[src/rtl/muldiv_ctrl.sv]
// RV32M issue/handshake controller in front of an iterative multiplier/divider.
// Latches operands, short-circuits trivial ops, and handles flush and backpressure.
module muldiv_ctrl #(
    parameter int unsigned SHORTCUT_EN = 1
) (
    input  logic        i_clk_n,
    input  logic        i_rst_n,
    input  logic        i_valid,
    output logic        o_ready,
    input  logic [31:0] i_a,
    input  logic [31:0] i_b,
    input  logic [2:0]  i_funct3,
    input  logic        i_kill,
    output logic        o_valid,
    input  logic        i_ready,
    output logic [31:0] o_result,
    output logic [31:0] o_md_a,
    output logic [31:0] o_md_b,
    output logic [2:0]  o_md_funct3,
    output logic        o_md_en,
    input  logic [31:0] i_md_result,
    input  logic        i_md_busy
);

    typedef enum logic [2:0] {
        IDLE  = 3'd0,
        ISSUE = 3'd1,
        WAIT  = 3'd2,
        DONE  = 3'd3,
        DRAIN = 3'd4
    } state_e;

    state_e      state_q, state_d;
    logic [31:0] result_q, result_d;
    logic [31:0] md_a_q, md_a_d;
    logic [31:0] md_b_q, md_b_d;
    logic [2:0]  md_funct3_q, md_funct3_d;

    logic        accept;
    logic        sc_hit;
    logic [31:0] sc_val;
    logic        b_zero;
    logic        div_ovf;

    assign o_ready     = (state_q == IDLE) && !i_kill && !i_md_busy;
    assign accept      = i_valid && o_ready;
    assign o_result    = result_q;
    assign o_md_a      = md_a_q;
    assign o_md_b      = md_b_q;
    assign o_md_funct3 = md_funct3_q;

    assign b_zero  = (i_b == '0);
    assign div_ovf = (i_a == 32'h8000_0000) && (i_b == '1);

    // Results that are known from the operands alone never reach the unit.
    always_comb begin
        sc_hit = 1'b0;
        sc_val = '0;
        if (SHORTCUT_EN != 0) begin
            case (i_funct3)
                3'b000, 3'b001, 3'b010, 3'b011: begin
                    if ((i_a == '0) || b_zero) begin
                        sc_hit = 1'b1;
                        sc_val = '0;
                    end
                end
                3'b100: begin
                    if (b_zero) begin
                        sc_hit = 1'b1;
                        sc_val = '1;
                    end else if (div_ovf) begin
                        sc_hit = 1'b1;
                        sc_val = 32'h8000_0000;
                    end
                end
                3'b101: begin
                    if (b_zero) begin
                        sc_hit = 1'b1;
                        sc_val = '1;
                    end
                end
                3'b110: begin
                    if (b_zero) begin
                        sc_hit = 1'b1;
                        sc_val = i_a;
                    end else if (div_ovf) begin
                        sc_hit = 1'b1;
                        sc_val = '0;
                    end
                end
                default: begin
                    if (b_zero) begin
                        sc_hit = 1'b1;
                        sc_val = i_a;
                    end
                end
            endcase
        end
    end

    always_comb begin
        state_d     = state_q;
        result_d    = result_q;
        md_a_d      = md_a_q;
        md_b_d      = md_b_q;
        md_funct3_d = md_funct3_q;
        o_md_en     = 1'b0;
        o_valid     = 1'b0;
        case (state_q)
            IDLE: begin
                if (accept) begin
                    md_a_d      = i_a;
                    md_b_d      = i_b;
                    md_funct3_d = i_funct3;
                    if (sc_hit) begin
                        result_d = sc_val;
                        state_d  = DONE;
                    end else begin
                        state_d  = ISSUE;
                    end
                end
            end
            ISSUE: begin
                if (i_kill) begin
                    state_d = IDLE;
                end else begin
                    o_md_en = 1'b1;
                    state_d = WAIT;
                end
            end
            WAIT: begin
                if (i_kill) begin
                    state_d = DRAIN;
                end else if (!i_md_busy) begin
                    result_d = i_md_result;
                    state_d  = DONE;
                end
            end
            DONE: begin
                // Kill hides the result this cycle so no handshake can complete.
                o_valid = !i_kill;
                if (i_kill || i_ready) begin
                    state_d = IDLE;
                end
            end
            DRAIN: begin
                if (!i_md_busy) begin
                    state_d = IDLE;
                end
            end
            default: state_d = IDLE;
        endcase
    end

    always_ff @(posedge i_clk_n or negedge i_rst_n) begin
        if (!i_rst_n) begin
            state_q     <= IDLE;
            result_q    <= '0;
            md_a_q      <= '0;
            md_b_q      <= '0;
            md_funct3_q <= '0;
        end else begin
            state_q     <= state_d;
            result_q    <= result_d;
            md_a_q      <= md_a_d;
            md_b_q      <= md_b_d;
            md_funct3_q <= md_funct3_d;
        end
    end

endmodule

[config.mk]
export PLATFORM = asap7
export DESIGN_NAME = muldiv_ctrl
export DESIGN_NICKNAME = d
export VERILOG_FILES = /design/src/rtl/muldiv_ctrl.sv
export SDC_FILE = /design/constraint.sdc
export NUM_CORES = 1
export LEC_CHECK = 0
export BUFFER_PORTS_ARGS = -buffer_cell BUFx4_ASAP7_75t_R
export CAP_MARGIN = 20
export CORE_UTILIZATION = 48
export CORNER = BC
export CTS_BUF_LIST = BUFx8_ASAP7_75t_R
export DETAILED_ROUTE_END_ITERATION = 7
export PLACE_DENSITY = 0.8
export SYNTH_ARGS = -nofsm -noshare
export SYNTH_HDL_FRONTEND = slang
export SYNTH_SLANG_ARGS = --single-unit
[constraint.sdc]
# times in ps, capacitances in fF
create_clock -name i_clk_n -period 250 [get_ports i_clk_n]
set_input_delay 50 -clock i_clk_n [delete_from_list [all_inputs] [get_ports i_clk_n]]
set_output_delay 50 -clock i_clk_n [all_outputs]
set_load 1 [all_outputs]
=== After elaboration in Yosys (flattened, before gate mapping) ===
Cells that the tools add are included.

* Reductions and logical operators: 18
* Muxes and demuxes: 26
* Equality and inequality tests: 19

{| class="wikitable"
|+ Operator list
! kind !! number
|-
| 32-bit two-way mux || 8
|-
| 32-bit one-hot mux with 3 select lines || 1
|-
| 32-bit == test (second input constant) || 2
|-
| 32-bit zero test || 2
|-
| 32-bit one-hot mux with 2 select lines || 1
|-
| 3-bit two-way mux || 5
|-
| 3-bit one-hot mux with 5 select lines || 1
|-
| 3-bit by 2-bit == test with 1-bit output (second input constant) || 4
|-
| 3-bit == test (second input constant) || 4
|-
| 2-bit != test (second input constant) || 6
|-
| 1-bit two-way mux || 7
|-
| 3-bit by 1-bit == test with 1-bit output (second input constant) || 2
|-
| 3-bit zero test || 2
|-
| 5-bit AND reduction || 1
|-
| 1-bit logical AND || 4
|-
| 2-bit two-way mux || 2
|-
| 4-bit AND reduction || 1
|-
| 4-bit OR reduction || 1
|-
| 3-bit != test (second input constant) || 1
|-
| 1-bit zero test || 2
|-
| 1-bit logical OR || 2
|-
| 1-bit one-hot mux with 2 select lines || 1
|-
| 2-bit AND reduction || 1
|-
| 2-bit nonzero test || 1
|-
| 2-bit OR reduction || 1
|}

* Bits in registers: 102
* Output and inout port bits: 102
* Logic and storage cells: 68
* Input bits: 105

=== Logic depth before layout (Yosys ltp) ===
Gate-level depths: netlist of the first run.

* Depth after elaboration: 8
* Depth in mapped cells: 9
* Gate-level depth less buffers: 7

=== Worst setup path after synthesis of the first run ===
OpenSTA, ideal clock, no wires.

* Path type: input to register
* From: in i_b[12]
* To: reg result_q[0] (netlist: o_result[0])
* Path slack: -13.9 ps
* Path buffers: 2
* Stages: 9
* Setup time: 15.0 ps
* Arrival: 248.9 ps
* Data required time: 235.0 ps
* Path through: OR4x1 OR5x1 OR4x1 OA22x2 OA211x2 BUFx6f BUFx3 OA21x2 AOI21x1

* Cells in the longest elaborated chain, start to end: 7

{| class="wikitable"
|+ Ends and longest elaborated chain
! element !! line !! source
|-
| from (decl) || 11 || <nowiki>input logic [31:0] i_b,</nowiki>
|-
| 32-bit == test || 53 || <nowiki>assign div_ovf = (i_a == 32'h8000_0000) && (i_b == '1);</nowiki>
|-
| 1-bit logical AND || 53 ||
|-
| 1-bit two-way mux || 71, 86 ||
|-
| 1-bit two-way mux || 83 || <nowiki>if (b_zero) begin</nowiki>
|-
| 1-bit one-hot mux with 2 select lines || 60 || <nowiki>case (i_funct3)</nowiki>
|-
| 2-bit != test (no line) || - ||
|-
| 5-bit AND reduction (no line) || - ||
|-
| to (signal assigned) || 164 || <nowiki>result_q <= result_d;</nowiki>
|-
| to (decl) || 34 || <nowiki>logic [31:0] result_q, result_d;</nowiki>
|}

Parallel ways exist; a longest one is shown, timed or not. The select of a mux whose other input is x is not followed.
A chain may end at the register's enable or synchronous reset.

=== Worst setup path in the final report of the first run ===
* From: in i_a[15]
* To: reg result_q[30] (netlist: o_result[30])

* Cells in the longest elaborated chain, start to end: 7

{| class="wikitable"
|+ Ends and longest elaborated chain
! element !! line !! source
|-
| from (decl) || 10 || <nowiki>input logic [31:0] i_a,</nowiki>
|-
| 32-bit == test || 53 ||
|-
| 1-bit logical AND || 53 ||
|-
| 1-bit two-way mux || 71, 86 ||
|-
| 1-bit two-way mux || 83 ||
|-
| 1-bit one-hot mux with 2 select lines * || 60 ||
|-
| 2-bit != test (no line) * || - ||
|-
| 5-bit AND reduction (no line) * || - ||
|}

Mark *: on every way between the ends. The rest lies on a longest branch, timed or not.

==> impl_metrics.json, run 1 <==
{
  "h-tree-depth": 3,
  "worst-path-max-fanout": 9,
  "wl_m2_um": 702,
  "vias": 6765,
  "gp_congestion": 0.618,
  "first_pass_iters": 4,
  "p_leak_uw": 0.0581,
  "finalMaxSlewViolations": 0,
  "combPwrFrac": 0.540,
  "cts_tree": "done",
  "yosysTopAreaCellShare": 0.484,
  "regToRegEndpoint": "o_result[30]$_DFFE_PN0P_",
  "clk_pin_slew_worst_paths_ps": 15,
  "rsz0062_at_grt": "false",
  "fin_nets": 1019,
  "grt_max_degree": 48,
  "dpl-instance-area_um2": 110,
  "seqPwrFrac": 0.356,
  "synth_common_cells": "INVx1, DFFASRHQNx1, AO21x1, NOR2x1, AOI21x1",
  "topRoutingLayerUsed": "M5",
  "routed_wirelength_um": 2070,
  "async_flop_share": 1.00,
  "fin_crit_sh": 0.966,
  "clkPwrFrac": 0.104,
  "clk_latency_ps": 41,
  "core-area_um2": 163,
  "cap_violations": 0,
  "dominantRegCellSynth": "DFFASRHQNx1",
  "area_growth_pct": 40.5,
  "clock_path_buffers": 2,
  "cts_root_buffer": "BUFx8",
  "post-cts-setup-buffer-count": 0,
  "design_area_um2": 112,
  "required_ps": 277,
  "synth_cell_types": 28,
  "worstSetupPathType": "in2reg",
  "reg2reg_depth": 8,
  "die_y_um": 14.9,
  "hold_buffers": 0,
  "drt-wirelength-per-cell_um": 2.05,
  "portBuffers": 206,
  "cp.arrival_ps": 268,
  "rows": 47,
  "setup_viol": 0,
  "start_kind": "input pin",
  "vias_per_cell": 6.68,
  "remaining_drc_errors": 0,
  "cts_buffers": 9,
  "cp-end-kind": "flop",
  "hold_viol_final": 0,
  "synth_most_common_cell": "INVx1",
  "die-area_um2": 222,
  "die_width_um": 14.9,
  "grt_usage": 0.114,
  "drt_iter0_drc": 174,
  "cts.sinks": 102,
  "synth-seq-cells": 102,
  "synth_top_cell_by_area": "DFFASRHQNx1",
  "place_inst": 997,
  "grt_pass1_vias": 6597,
  "syn_inst": 578,
  "grt_overflow": 0,
  "critPathMaxStageDelay_ps": 35,
  "start_util": 0.489,
  "yosys_warnings": 1,
  "p_per_area_nw_per_um2": 33600,
  "max_clock_freq_mhz": 4140,
  "setup_tns_ps": 0,
  "max_slew_margin": 0.645,
  "final_core_util": 0.688,
  "ys_seq_area_frac": 0.484,
  "wl_m3_um": 983,
  "p_int_uw": 2450,
  "place_hpwl_um": 1660,
  "tightest_slew_ps": 114,
  "vdd_drop_max_uv": 9850,
  "swShare": 0.349,
  "p_switching_uw": 1310,
  "drive_above_1_share": 0.387,
  "reg2reg_from": "state_q[2]$_DFFE_PN0P_",
  "crit_chain": "BUFx4, OR4x1, OR5x1, OR4x1, OA22x2, OA211x2, BUFx3, OA21x2, AOI21x1",
  "synthTopCellsByArea": "DFFASRHQNx1, AOI21x1, AO21x1",
  "wl_m4_um": 266,
  "regToRegSetupSlack_ps": 16,
  "syn_area_um2": 79.8,
  "io_pins": 207,
  "skew_ps": 2.26,
  "critical_path.most_common_cell": "OR4x1",
  "status": "complete, no violations",
  "cp_slowest_cell": "OA211x2",
  "avgSynthCellArea_um2": 0.138,
  "hold_path_class": "in2async",
  "antenna_left": 0,
  "grt_pass1_wl_um": 3280,
  "period_minus_slack_ps": 242,
  "diodes": 0,
  "cts_resized": 0,
  "instances_no_fill": 1012
}
## stage by stage
stage	total power, uW	setup WS [ps]	hold slack [ps]
after global placement	3350	-25.0	48.5
final	3760	8.47	15.8
after detailed placement	3390	-30.5	48.6
after global routing	3890	7.52	18.6
after floorplan	2600	-4.77	33.1
after CTS	3770	12.3	22.5
## how the worst max path moves through the flow
stage | startpoint | end | slack, ps | cells past startpoint
floorplan | i_b[27] | o_result[0]$_DFFE_PN0P_ | -5 | 9
global placement | i_a[23] | o_result[0]$_DFFE_PN0P_ | -25 | 9
detailed placement | i_a[15] | o_result[28]$_DFFE_PN0P_ | -31 | 9
CTS | i_a[15] | o_result[28]$_DFFE_PN0P_ | 12 | 9
global route | i_a[15] | o_result[30]$_DFFE_PN0P_ | 8 | 9
finish | i_a[15] | o_result[30]$_DFFE_PN0P_ | 8 | 9
## flip-flops by register name, summed over array words and instances, names as in the netlist
name / count
state_q: 3
o_result: 32
o_md_a: 32
o_md_b: 32
o_md_funct3: 3
## worst max-delay path, delay by kind of cell
kind	cells	cell delay [ps]
AOI/OAI and AO/OA	4	86
buffers and inverters	2	39
and+or+nand+nor	3	90
## power by group through the flow
| stage | Sequential (uW) | Combinational [uW] | Clock (uW) |
|---|---|---|---|
| 3_5_place_dp | 1350 | 2030 | 0 |
| 4_1_cts | 1340 | 2040 | 396 |
| 2_1_floorplan | 1320 | 1280 | 0 |
| 6_report | 1340 | 2030 | 393 |
| 5_1_grt | 1360 | 2120 | 410 |
| 3_3_place_gp | 1340 | 2000 | 0 |
## logic make-up (layout without fill, tap and decap cells)
kind of cell,count (synthesis),count (layout),share of synthesized area
and+or+nand+nor,117,117,0.137
DFF,102,102,0.484
other,1,102,0.000548
buffers and inverters,150,389,0.105
AOI/OAI and AO/OA,208,208,0.273
## area by class of cell
class                           instances  area, um2
Tap cell                               94       2.74
Inverter                              112       4.90
Tie cell                              102       4.46
Fill cell                             885       50.9
Timing Repair Buffer                  262       26.5
Multi-Input combinational cell        325       32.8
Clock inverter                          5      0.306
Clock buffer                           10       1.75
Sequential cell                       102       38.7
## layer usage
layer / vias up / GRT usage
M7: - / 0
M6: 0 / 0
M5: 0 / 0.0470
M4: 123 / 0.0439
M3: 561 / 0.220
M2: 3602 / 0.250
M1: 2479 / -
## layout by cell type, fill, tap and decap left out, types with 2 or more instances in the layout
cell type,n
OR4x1,13
INVx2,4
NAND2x1,5
BUFx8,10
BUFx4,206
BUFx3,46
AO21x1,69
AOI21x1,63
OA22x2,2
AND5x1,2
OR3x1,4
OA211x2,33
DFFASRHQNx1,102
AND2x2,3
OA21x2,37
TIEHIx1,102
INVx1,112
BUFx6f,10
AND4x1,6
AND3x1,3
OR5x1,8
NOR2x1,69
Power figures use the tool's default switching activity.
==> run 2: changes to the inputs <==
--- a/config.mk
+++ b/config.mk
@@ -9,7 +9,7 @@
 export CAP_MARGIN = 20
 export CORE_UTILIZATION = 48
 export CORNER = BC
-export CTS_BUF_LIST = BUFx8_ASAP7_75t_R
+export CTS_BUF_LIST = BUFx2_ASAP7_75t_R
 export DETAILED_ROUTE_END_ITERATION = 7
 export PLACE_DENSITY = 0.8
 export SYNTH_ARGS = -nofsm -noshare
==> run 2 against run 1 <==
  * Combinational power hardly changed
  * Via count rose by 0.37%
  * Clock power is 35% lower
  * Critical path depth down 1
  * Clock-buffer cell count fell by 1
  * Total power shrank 3.7%
  * Final area is 0.92% lower
  * Routed wire length grew 0.14%
  * Sequential power is essentially flat
  * First-iteration DRC count is 8.6% lower
  * Setup slack better by 3.4 ps
  * Highest routed layer unchanged
==> impl_metrics.json, run 2 (synthesized netlist as in run 1, its figures left out) <==
{
  "gp_congestion": 0.618,
  "period_minus_slack_ps": 238,
  "setup_viol": 0,
  "drive_above_1_share": 0.387,
  "status": "complete, no violations",
  "start_kind": "flop",
  "required_ps": 286,
  "hold_buffers": 0,
  "final_cell_mix": "BUFx4, INVx1, DFFASRHQNx1, TIEHIx1",
  "vias_per_cell": 6.71,
  "remaining_drc_errors": 0,
  "clk_latency_ps": 50,
  "die-area_um2": 222,
  "cts_root_buffer": "BUFx2",
  "max_slew_margin": 0.675,
  "post-cts-setup-buffer-count": 0,
  "cts.sinks": 102,
  "finalMaxSlewViolations": 0,
  "die_y_um": 14.9,
  "fin_nets": 1019,
  "cp.arrival_ps": 274,
  "grt_pass1_vias": 6589,
  "p_leak_uw": 0.0570,
  "hold_viol_final": 0,
  "diodes": 0,
  "cts_tree": "done",
  "start_util": 0.489,
  "layout_commonest_cell": "BUFx4",
  "grt_usage": 0.113,
  "cap_violations": 0,
  "grt_max_degree": 48,
  "path_buf_inv": 1,
  "vias": 6790,
  "critical_path_cell_count": 8,
  "core-area_um2": 163,
  "dpl-instance-area_um2": 110,
  "routed_wirelength_um": 2080,
  "max_clock_freq_mhz": 4200,
  "rows": 47,
  "skew_ps": 4.25,
  "clock_path_buffers": 2,
  "worstSetupPathType": "reg2reg",
  "crit_family": "compound AO/OA/AOI/OAI gates",
  "tightest_slew_ps": 104,
  "hold_path_class": "in2async",
  "design_area_um2": 111,
  "drt-wirelength-per-cell_um": 2.05,
  "io_pins": 207,
  "worst-path-max-fanout": 9,
  "crit_chain": "AND2x2, NAND2x1, OR3x1, OA22x2, OA211x2, BUFx3, OA21x2, AOI21x1",
  "cts_buffers": 9,
  "grt_pass1_wl_um": 3270,
  "whs_ps": 3.86,
  "p_per_area_nw_per_um2": 32600,
  "cp_slowest_cell": "DFFASRHQNx1",
  "place_hpwl_um": 1660,
  "drt_iter0_drc": 159,
  "first_pass_iters": 4,
  "antenna_left": 0,
  "portBuffers": 206,
  "grt_overflow": 0,
  "power_uw": 3620,
  "h-tree-depth": 3,
  "setup_tns_ps": 0,
  "die_width_um": 14.9,
  "reg2reg_depth": 8,
  "area_growth_pct": 39.2,
  "vdd_drop_max_uv": 9250,
  "cp-end-kind": "flop",
  "critPathMaxStageDelay_ps": 55,
  "clk_pin_slew_worst_paths_ps": 35,
  "fin_crit_sh": 0.953,
  "cts_resized": 0,
  "rsz0062_at_grt": "false"
}
-- run 2: cell types whose count changed in the layout (fill, tap and decap cells not counted), sizes merged --
cell	before	now
BUF	272	271
INV	117	118
-- run 2: final cells by class --
type / count / area (um2)
tap: 94 / 2.74
clock buffer: 9 / 0.656
fill: 893 / 52.0
timing repair buffer: 262 / 26.5
multi-input combinational: 325 / 32.8
inverter: 112 / 4.90
tie: 102 / 4.46
sequential: 102 / 38.7
clock inverter: 6 / 0.365
-- run 2: report_power, final --
part | total (uW) | switching [uW] | internal, uW
sequential | 1330 | 236 | 1100
combinational | 2030 | 873 | 1160
clock | 256 | 198 | 57.9
total | 3620 | 1310 | 2320
-- run 2: metrics by stage --
step / setup slack, ps / utilization / instances
floorplan: -4.77 / - / 679
global placement: -25.0 / 0.675 / 997
detailed placement: -30.5 / 0.675 / 997
CTS: 11.4 / 0.681 / 1012
global route: 3.00 / 0.681 / 1012
finish: 11.9 / 0.681 / 1012
-- run 2: path summary, 6_finish.rpt --
check	from	endpoint	slack, ps
hold / removal	i_rst_n	o_md_a[9]$_DFFE_PN0P_	4
setup reg to reg	state_q[2]$_DFFE_PN0P_	o_result[30]$_DFFE_PN0P_	12
min in group i_clk_n	i_a[11]	o_md_a[11]$_DFFE_PN0P_	14
hold reg to reg	o_result[31]$_DFFE_PN0P_	o_result[31]$_DFFE_PN0P_	49
setup / recovery	state_q[2]$_DFFE_PN0P_	o_result[30]$_DFFE_PN0P_	12
max in group asynchronous	i_rst_n	state_q[0]$_DFFE_PN0P_	170
-- run 2: layer usage --
| metal | wire length (um) | vias to the layer above | track usage |
|---|---|---|---|
| M5 | 119 | 0 | 0.0470 |
| M6 | 0 | 0 | 0 |
| M3 | 982 | 550 | 0.219 |
| M2 | 709 | 3643 | 0.250 |
| M4 | 264 | 118 | 0.0428 |
| M1 | - | 2479 | - |
| M7 | 0 | - | 0 |
==> run 3: changes to the inputs <==
--- a/config.mk
+++ b/config.mk
@@ -5,12 +5,13 @@
 export SDC_FILE = /design/constraint.sdc
 export NUM_CORES = 1
 export LEC_CHECK = 0
-export BUFFER_PORTS_ARGS = -buffer_cell BUFx4_ASAP7_75t_R
 export CAP_MARGIN = 20
-export CORE_UTILIZATION = 48
+export CORE_ASPECT_RATIO = 1.2
+export CORE_UTILIZATION = 59
 export CORNER = BC
 export CTS_BUF_LIST = BUFx2_ASAP7_75t_R
 export DETAILED_ROUTE_END_ITERATION = 7
+export DONT_BUFFER_PORTS = 1
 export PLACE_DENSITY = 0.8
 export SYNTH_ARGS = -nofsm -noshare
 export SYNTH_HDL_FRONTEND = slang
==> run 3 against run 2 <==
  * Clock skew down 0.37 ps
  * Clock-buffer cell count up 4
  * Non-clock buffer count down 139
  * Setup slack better by 0.45 ps
  * Sequential share of layout area up 5.7 points
  * Total power down 15%
  * Fmax up 0.19%
  * Utilization up 4.4 points
  * Register-to-register slack about the same
==> impl_metrics.json, run 3 (synthesized netlist as in run 1, its figures left out) <==
{
  "grt_max_degree": 135,
  "status": "complete, no violations",
  "max_slew_margin": 0.317,
  "setup_slack_ps": 12.3,
  "die_width_um": 12.6,
  "cts.sinks": 102,
  "rsz0062_at_grt": "false",
  "diodes": 0,
  "final_cell_mix": "BUFx2, INVx1, DFFASRHQNx1, TIEHIx1, AO21x1",
  "wl_m4_um": 300,
  "drt_iter0_drc": 109,
  "drive_above_1_share": 0.287,
  "portBuffers": 0,
  "core-area_um2": 131,
  "period_minus_slack_ps": 238,
  "worstSetupPathType": "reg2reg",
  "grt_overflow": 0,
  "setup_viol": 0,
  "gp_congestion": 0.604,
  "tightest_slew_ps": 219,
  "vias": 6288,
  "area_growth_pct": 19.5,
  "antenna_left": 0,
  "finalMaxSlewViolations": 0,
  "drt-wirelength-per-cell_um": 2.27,
  "clock_path_buffers": 2,
  "first_pass_iters": 4,
  "design_area_um2": 95.4,
  "dpl-instance-area_um2": 86.2,
  "grt_pass1_wl_um": 3040,
  "hold_viol_final": 0,
  "setup_tns_ps": 0,
  "grt_pass1_vias": 6098,
  "cts_buffers": 9,
  "clk_pin_slew_worst_paths_ps": 35,
  "die_y_um": 14.7,
  "remaining_drc_errors": 0,
  "cp-end-kind": "flop",
  "cts_tree": "done",
  "grt_usage": 0.128,
  "start_kind": "flop",
  "required_ps": 285,
  "wl_m3_um": 964,
  "max_clock_freq_mhz": 4210,
  "skew_ps": 3.88,
  "vias_per_cell": 7.21,
  "p_leak_uw": 0.0446,
  "h-tree-depth": 3,
  "rows": 46,
  "fin_crit_sh": 0.951,
  "start_util": 0.607,
  "die-area_um2": 186,
  "fin_nets": 880,
  "worst-path-max-fanout": 12,
  "hold_path_class": "in2async",
  "cts_root_buffer": "BUFx2",
  "clk_latency_ps": 49,
  "layout_commonest_cell": "BUFx2",
  "cp.arrival_ps": 273,
  "cp_slowest_cell": "DFFASRHQNx1",
  "final_core_util": 0.726,
  "vdd_drop_max_uv": 13600,
  "place_hpwl_um": 1410,
  "wl_m2_um": 564,
  "io_pins": 207,
  "critPathMaxStageDelay_ps": 54,
  "crit_chain": "AND2x2, NAND2x1, OR3x1, OA22x2, OA211x2, BUFx6f, OA21x2, AOI21x1",
  "cap_violations": 0,
  "place_ws_ps": -15.1,
  "p_per_area_nw_per_um2": 32400,
  "routed_wirelength_um": 1980
}
## run 3: cell types whose count changed in the layout (fill, tap and decap cells not counted), moves of 5 or more
cell and delta:
BUFx2 +104, BUFx3 -34, BUFx4 -206, INVx2 -5, NOR2x1 -7, NOR2x2 +7
## run 3: where the power goes
group / internal (uW) / total [uW] / switching, uW
combinational: 685 / 1470 / 780
clock: 76.7 / 278 / 202
sequential: 1100 / 1340 / 245
## run 3: layout make-up
cell class | instances | area, um2
fill | 633 | 36.1
multi-input combinational | 325 | 33.2
tap | 92 | 2.68
tie | 102 | 4.46
clock buffer | 13 | 0.948
clock inverter | 3 | 0.248
timing repair buffer | 123 | 10.3
inverter | 112 | 4.90
sequential | 102 | 38.7
## run 3: per-layer routing
| metal | vias to the layer above | track usage |
|---|---|---|
| M2 | 3283 | 0.250 |
| M3 | 654 | 0.266 |
| M4 | 143 | 0.0500 |
| M1 | 2202 | - |
| M6 | 2 | 0 |
| M7 | - | 0 |
| M5 | 4 | 0.0605 |
## run 3: through the flow
step | power, uW | instances | hold slack (ps)
final | 3090 | 872 | 5.09
after detailed placement | 2740 | 754 | 39.5
after floorplan | 2600 | 679 | 33.1
after global placement | 2710 | 754 | 39.9
after CTS | 3060 | 870 | 6.63
after global routing | 3190 | 872 | 2.90
## run 3: worst paths after layout
check / from / end / slack (ps) / depth (start not counted)
min: i_rst_n / o_md_b[4]$_DFFE_PN0P_ / 5 / 2
min in group i_clk_n: i_a[7] / o_md_a[7]$_DFFE_PN0P_ / 8 / 2
max in group asynchronous: i_rst_n / o_md_a[5]$_DFFE_PN0P_ / 166 / 2
min reg2reg: o_result[28]$_DFFE_PN0P_ / o_result[28]$_DFFE_PN0P_ / 49 / 2
max reg2reg: state_q[2]$_DFFE_PN0P_ / o_result[21]$_DFFE_PN0P_ / 12 / 8
max: state_q[2]$_DFFE_PN0P_ / o_result[21]$_DFFE_PN0P_ / 12 / 8
## run 3: repair_timing
item	in CTS	in global routing
setup buffers	0	1
endpoints found under the hold margin	201	3
hold buffers	100	1
setup endpoints to repair	0	19
## run 3: worst max-delay path: cells and delay by family (launching register included)
kind	cells	cell delay [ps]
DFF	1	54
buffers and inverters	1	21
AOI/OAI and AO/OA	4	84
and+or+nand+nor	3	61
